**src/rtl/wb_retire.sv**
```systemverilog
// Writeback/retire stage: holds one in-flight instruction, selects its result
// (waiting for and extracting load data when needed) and writes the register file.
module wb_retire #(
  parameter int XLEN  = 32,
  parameter int RD_W  = 5,
  parameter int CNT_W = 32,
  localparam int OFF_W = $clog2(XLEN/8)
) (
  input  logic             clk,
  input  logic             rst,
  input  logic             in_valid,
  output logic             in_ready,
  input  logic [3:0]       in_sel,
  input  logic [XLEN-1:0]  in_alu,
  input  logic [XLEN-1:0]  in_uimm,
  input  logic [XLEN-1:0]  in_pc,
  input  logic             in_br_en,
  input  logic [RD_W-1:0]  in_rd,
  input  logic [OFF_W-1:0] in_off,
  input  logic             flush,
  input  logic             mem_resp_valid,
  input  logic [XLEN-1:0]  mem_rdata,
  output logic             rf_we,
  output logic [RD_W-1:0]  rf_rd,
  output logic [XLEN-1:0]  rf_wdata,
  output logic [CNT_W-1:0] retire_count
);

  typedef enum logic [1:0] {IDLE, WAIT_MEM, WRITE, DRAIN} state_e;

  typedef enum logic [3:0] {
    SEL_ALU  = 4'd0,
    SEL_BR   = 4'd1,
    SEL_UIMM = 4'd2,
    SEL_LW   = 4'd3,
    SEL_LH   = 4'd4,
    SEL_LHU  = 4'd5,
    SEL_LB   = 4'd6,
    SEL_LBU  = 4'd7,
    SEL_PC4  = 4'd8,
    SEL_LD   = 4'd9,
    SEL_LWU  = 4'd10
  } sel_e;

  state_e           state_q, state_d;
  logic [3:0]       sel_q, sel_d;
  logic [OFF_W-1:0] off_q, off_d;
  logic [RD_W-1:0]  rd_q, rd_d;
  logic             rfWe_q, rfWe_d;
  logic [RD_W-1:0]  rfRd_q, rfRd_d;
  logic [XLEN-1:0]  rfWdata_q, rfWdata_d;
  logic [CNT_W-1:0] retireCount_q, retireCount_d;

  logic             accept;
  logic             inIsLoad;
  logic [XLEN-1:0]  directResult;
  logic [XLEN-1:0]  rotWord;
  logic [XLEN-1:0]  loadData;
  logic             doWrite;
  logic [RD_W-1:0]  writeRd;
  logic [XLEN-1:0]  writeData;

  assign in_ready = rst && !flush && (state_q == IDLE || state_q == WRITE);
  assign accept   = in_valid && in_ready;

  always_comb begin
    inIsLoad = 1'b0;
    case (in_sel)
      SEL_LW, SEL_LH, SEL_LHU, SEL_LB, SEL_LBU, SEL_LD, SEL_LWU: inIsLoad = 1'b1;
      default: inIsLoad = 1'b0;
    endcase
  end

  always_comb begin
    directResult = in_alu;
    case (in_sel)
      SEL_BR:   directResult = XLEN'(in_br_en);
      SEL_UIMM: directResult = in_uimm;
      SEL_PC4:  directResult = in_pc + XLEN'(4);
      default:  directResult = in_alu;
    endcase
  end

  // Rotating the doubled word makes misaligned halves/words wrap within the word.
  assign rotWord = XLEN'({mem_rdata, mem_rdata} >> {off_q, 3'b000});

  always_comb begin
    loadData = XLEN'($signed(rotWord[31:0]));
    case (sel_q)
      SEL_LB:  loadData = XLEN'($signed(rotWord[7:0]));
      SEL_LBU: loadData = XLEN'(rotWord[7:0]);
      SEL_LH:  loadData = XLEN'($signed(rotWord[15:0]));
      SEL_LHU: loadData = XLEN'(rotWord[15:0]);
      SEL_LWU: loadData = (XLEN == 32) ? XLEN'($signed(rotWord[31:0])) : XLEN'(rotWord[31:0]);
      SEL_LD:  loadData = (XLEN == 32) ? XLEN'($signed(rotWord[31:0])) : mem_rdata;
      default: loadData = XLEN'($signed(rotWord[31:0]));
    endcase
  end

  always_comb begin
    state_d       = state_q;
    sel_d         = sel_q;
    off_d         = off_q;
    rd_d          = rd_q;
    rfWe_d        = 1'b0;
    rfRd_d        = rfRd_q;
    rfWdata_d     = rfWdata_q;
    retireCount_d = retireCount_q;
    doWrite       = 1'b0;
    writeRd       = rd_q;
    writeData     = loadData;

    case (state_q)
      IDLE, WRITE: begin
        state_d = IDLE;
        if (accept) begin
          sel_d = in_sel;
          off_d = in_off;
          rd_d  = in_rd;
          if (inIsLoad) begin
            state_d = WAIT_MEM;
          end else begin
            state_d   = WRITE;
            doWrite   = 1'b1;
            writeRd   = in_rd;
            writeData = directResult;
          end
        end
      end
      WAIT_MEM: begin
        if (flush) begin
          state_d = mem_resp_valid ? IDLE : DRAIN;
        end else if (mem_resp_valid) begin
          state_d = WRITE;
          doWrite = 1'b1;
        end
      end
      DRAIN: begin
        if (mem_resp_valid) state_d = IDLE;
      end
      default: state_d = IDLE;
    endcase

    // rd=0 still retires, but the write port keeps showing the last real write.
    if (doWrite) begin
      retireCount_d = retireCount_q + CNT_W'(1);
      rfWe_d        = |writeRd;
      if (|writeRd) begin
        rfRd_d    = writeRd;
        rfWdata_d = writeData;
      end
    end
  end

  always_ff @(posedge clk) begin
    if (!rst) begin
      state_q       <= IDLE;
      sel_q         <= '0;
      off_q         <= '0;
      rd_q          <= '0;
      rfWe_q        <= 1'b0;
      rfRd_q        <= '0;
      rfWdata_q     <= '0;
      retireCount_q <= '0;
    end else begin
      state_q       <= state_d;
      sel_q         <= sel_d;
      off_q         <= off_d;
      rd_q          <= rd_d;
      rfWe_q        <= rfWe_d;
      rfRd_q        <= rfRd_d;
      rfWdata_q     <= rfWdata_d;
      retireCount_q <= retireCount_d;
    end
  end

  assign rf_we        = rfWe_q;
  assign rf_rd        = rfRd_q;
  assign rf_wdata     = rfWdata_q;
  assign retire_count = retireCount_q;

endmodule

```
**config.mk**
```make
export PLATFORM = ihp-sg13g2
export DESIGN_NAME = wb_retire
export DESIGN_NICKNAME = d
export VERILOG_FILES = /design/src/rtl/wb_retire.sv
export SDC_FILE = /design/constraint.sdc
export NUM_CORES = 1
export LEC_CHECK = 0
export BUFFER_PORTS_ARGS = -buffer_cell sg13g2_buf_2
export CAP_MARGIN = 20
export CORE_UTILIZATION = 40
export DETAILED_ROUTE_END_ITERATION = 12
export HOLD_SLACK_MARGIN = 0.02
export PLACE_DENSITY = 0.6
export SLEW_MARGIN = 20
export SYNTH_ARGS = -nofsm -noshare
export SYNTH_HDL_FRONTEND = slang
export SYNTH_SLANG_ARGS = --single-unit
```
**constraint.sdc**
```tcl
create_clock -name clk -period 2.2 [get_ports clk]
set_clock_uncertainty 0.1 [all_clocks]
set_input_delay 0.44 -clock clk [delete_from_list [all_inputs] [get_ports clk]]
set_output_delay 0.44 -clock clk [all_outputs]
set_load 0.02 [all_outputs]
```
==> metrics.txt <==
placed cell areas=13,810 µm²; layout cell share with drive strength beyond 1=22.70%; simple-gate share of the synthesized area=25.56%; Cell Rows=44; Netlist Area Pre-Place=11,330 µm²; ys flop type=dfrbpq_1; total power=4.186 mW; Synth Warn #=1; Starting DRT DRC Count=405; post-cts hold buffer count=0; static leakage=899.6 nW; most common library cells after synthesis=nand2_1, dfrbpq_1, nand3_1, o21ai_1, a21oi_1; ant diodes=0; Pre-Repair DR Iteration Count=4; Clock Path Buffers=2; vias=6,292; # IOs=216; DR WL Metal4=888 µm; most common cell in the synthesized netlist=nand2_1; Die H=203.3 µm; clock root buffer=buf_8; Routed Metal2 length=15,620 µm; Critical Path Source Type=register; HP Class=reg2reg; # Post-CTS Setup Buffers=0; global-route usage over all layers=9.967%; initial antenna violation count=0; reg2reg path depth=7; clk sinks=83; Overflow after GRT=0; main combinational cell family by area after synthesis=simple AND/OR/NAND/NOR gates; vias per inst=5.783; Pwr Density=286.1 nW/µm²; Max Slew Vio Count=0; required time of the critical path=2260 ps; HPWL after DPL=26,170 µm; failing checks=fanout limit; Reg2Reg Launch Point=off_q[0]; setup TNS=0 ps; cell accounting for the most synthesized area=dfrbpq_1; post-synth top area share=35.89%; Crit Path Max Fanout=8; Worst Max-Slew Pin Slew=359.0 ps; effective utilization at floorplan=40.55%; clock slew at reported path FFs=30 ps; Max Freq=566.9 MHz; ANT nets after route=0; later-pin clock latency in the skew report=310 ps; global placement routability congestion=0.5752; Hold Path Sink=rf_wdata[20]; Metal3 WL=14,470 µm; unrepaired setup endpoints after global routing=no; Hold Crit Depth=2; Die Wd=203.3 µm; largest cells by area after synthesis=dfrbpq_1, nand2_1, mux2_1, mux4_1, nand3_1; first-pass GRT wire length=46,330 µm; CTS tree=done; PostCTS Resize Cnt=0; final hold vios=0; area fraction in compound gates after synthesis=14.50%; post-route design area=14,630 µm²; min-delay src=rf_wdata[20]; Core Region=27,940 µm²; Layout area overhead=29.15%; post-synthesis cell count=749; post-DR wirelength/cell=28.48 µm; Tapcells=0; final worst path period share=80.17%; largest net degree at the start of global routing=17; DRT Wirelength=30,980 µm; CTS H-Tree Depth=4; relative slew slack=85.68%; worst reg2reg endpoint=rf_wdata[2]; nets@finish=1,222; status=finished, violations left; XOR/XNOR share of the synthesized area=6.150%; R2R Setup Slk=440 ps; DRC errors left=0; cts bufs inserted=17; pins over their fanout limit=1; Worst EP arrival=1830 ps; final core utilization=52.36%; critical path class=reg2reg; Netlist cell types=35; die area=41,330 µm²; count of final setup violators=0; VDD IR-drop max=7.448 mV; Syn Area/Cell=15.13 µm²; total of max-cap violations=0; Yosys reg bits=83; Seq/Total Area, Yosys=35.89%; vias in the first global route=6,617; mux share of post-synthesis cell area=10.83%; Critical Path Sink Type=register; # port buffers=215; crit path time final=1764 ps
## cells in the final DEF, fill, tap and decap left out, types with 8 or more instances in the layout
cell      netlist  routed
buf_2          26     219
nand2_1       102     102
dfrbpq_1       83      83
tiehi           1      83
buf_1          29      72
nand3_1        57      57
o21ai_1        50      50
a21oi_1        49      49
nor2_1         42      42
mux2_1         34      34
xor2_1         30      30
inv_1          16      29
a21o_1         23      23
nand4_1        22      22
and2_1         20      20
a22oi_1        19      19
xnor2_1        18      18
nor3_1         17      17
a221oi_1       17      17
mux4_1         16      16
buf_16          0      16
nor2b_1        13      13
nand2b_1        9       9
and4_1          8       8
## flip-flops by register name, summed over array words and instances (netlist names)
register and cells:
state_q 2, sel_q 4, retire_count 32, rf_rd 5
rf_we 1, off_q 2, rd_q 5, rf_wdata 32
## power breakdown
group	internal [mW]	switching, mW
Clock	1.11	0.515
Sequential	2.08	0.0142
Combinational	0.208	0.257
Total	3.40	0.786
## metal layers
layer,part of all wire (%),up-vias,global-route usage (%)
Metal5,0,-,0
Metal4,2.9,0,0
Metal3,47,95,16.64
Metal2,50,2860,23.97
Metal1,-,3337,-
## critical path, cell delays in order (launching register included)
cell      delay [ps]
dfrbpq_1         280
buf_1            260
buf_1            310
mux2_1           240
mux2_1           170
or2_1            120
nand3_1           50
a21oi_1           70
## per-stage QoR
step | instances | worst slack [ps] | hold slack [ps]
floorplan | 831 | 463.6 | 185.3
CTS | 1088 | 434.5 | 190.5
global placement | 1058 | 202.0 | 176.9
global route | 1088 | 245.6 | 125.7
finish | 1088 | 436.2 | 187.1
detailed placement | 1058 | 143.8 | 181.7
## area by class of cell
class | count | area (µm²)
Inverter | 18 | 108.9
Fill cell | 1665 | 13310
Timing Repair Buffer | 294 | 2571
Tie cell | 83 | 602.4
Multi-Input combinational cell | 580 | 6463
Clock buffer | 17 | 749.3
Clock inverter | 13 | 70.76
Sequential cell | 83 | 4066
## how the worst max path moves through the flow
stage | from | endpoint | slack (ps) | cells after the start
final | off_q[0] | rf_wdata[2] | 440 | 7
after CTS | off_q[0] | rf_wdata[2] | 430 | 7
after global routing | off_q[0] | rf_wdata[2] | 250 | 7
after detailed placement | in_sel[0] | rf_wdata[20] | 140 | 9
after floorplan | in_pc[8] | rf_wdata[31] | 460 | 7
after global placement | in_sel[0] | rf_wdata[1] | 200 | 9
## cell families (layout without fill, tap and decap cells)
logic type	after synthesis	count (layout)
muxes	50	50
and+or+nand+nor	324	324
DFF	83	83
xor gates and xnor gates	48	48
AOI/OAI and AO/OA	158	158
buffers and inverters	85	342
other	1	83
Power figures use the tool's default switching activity.
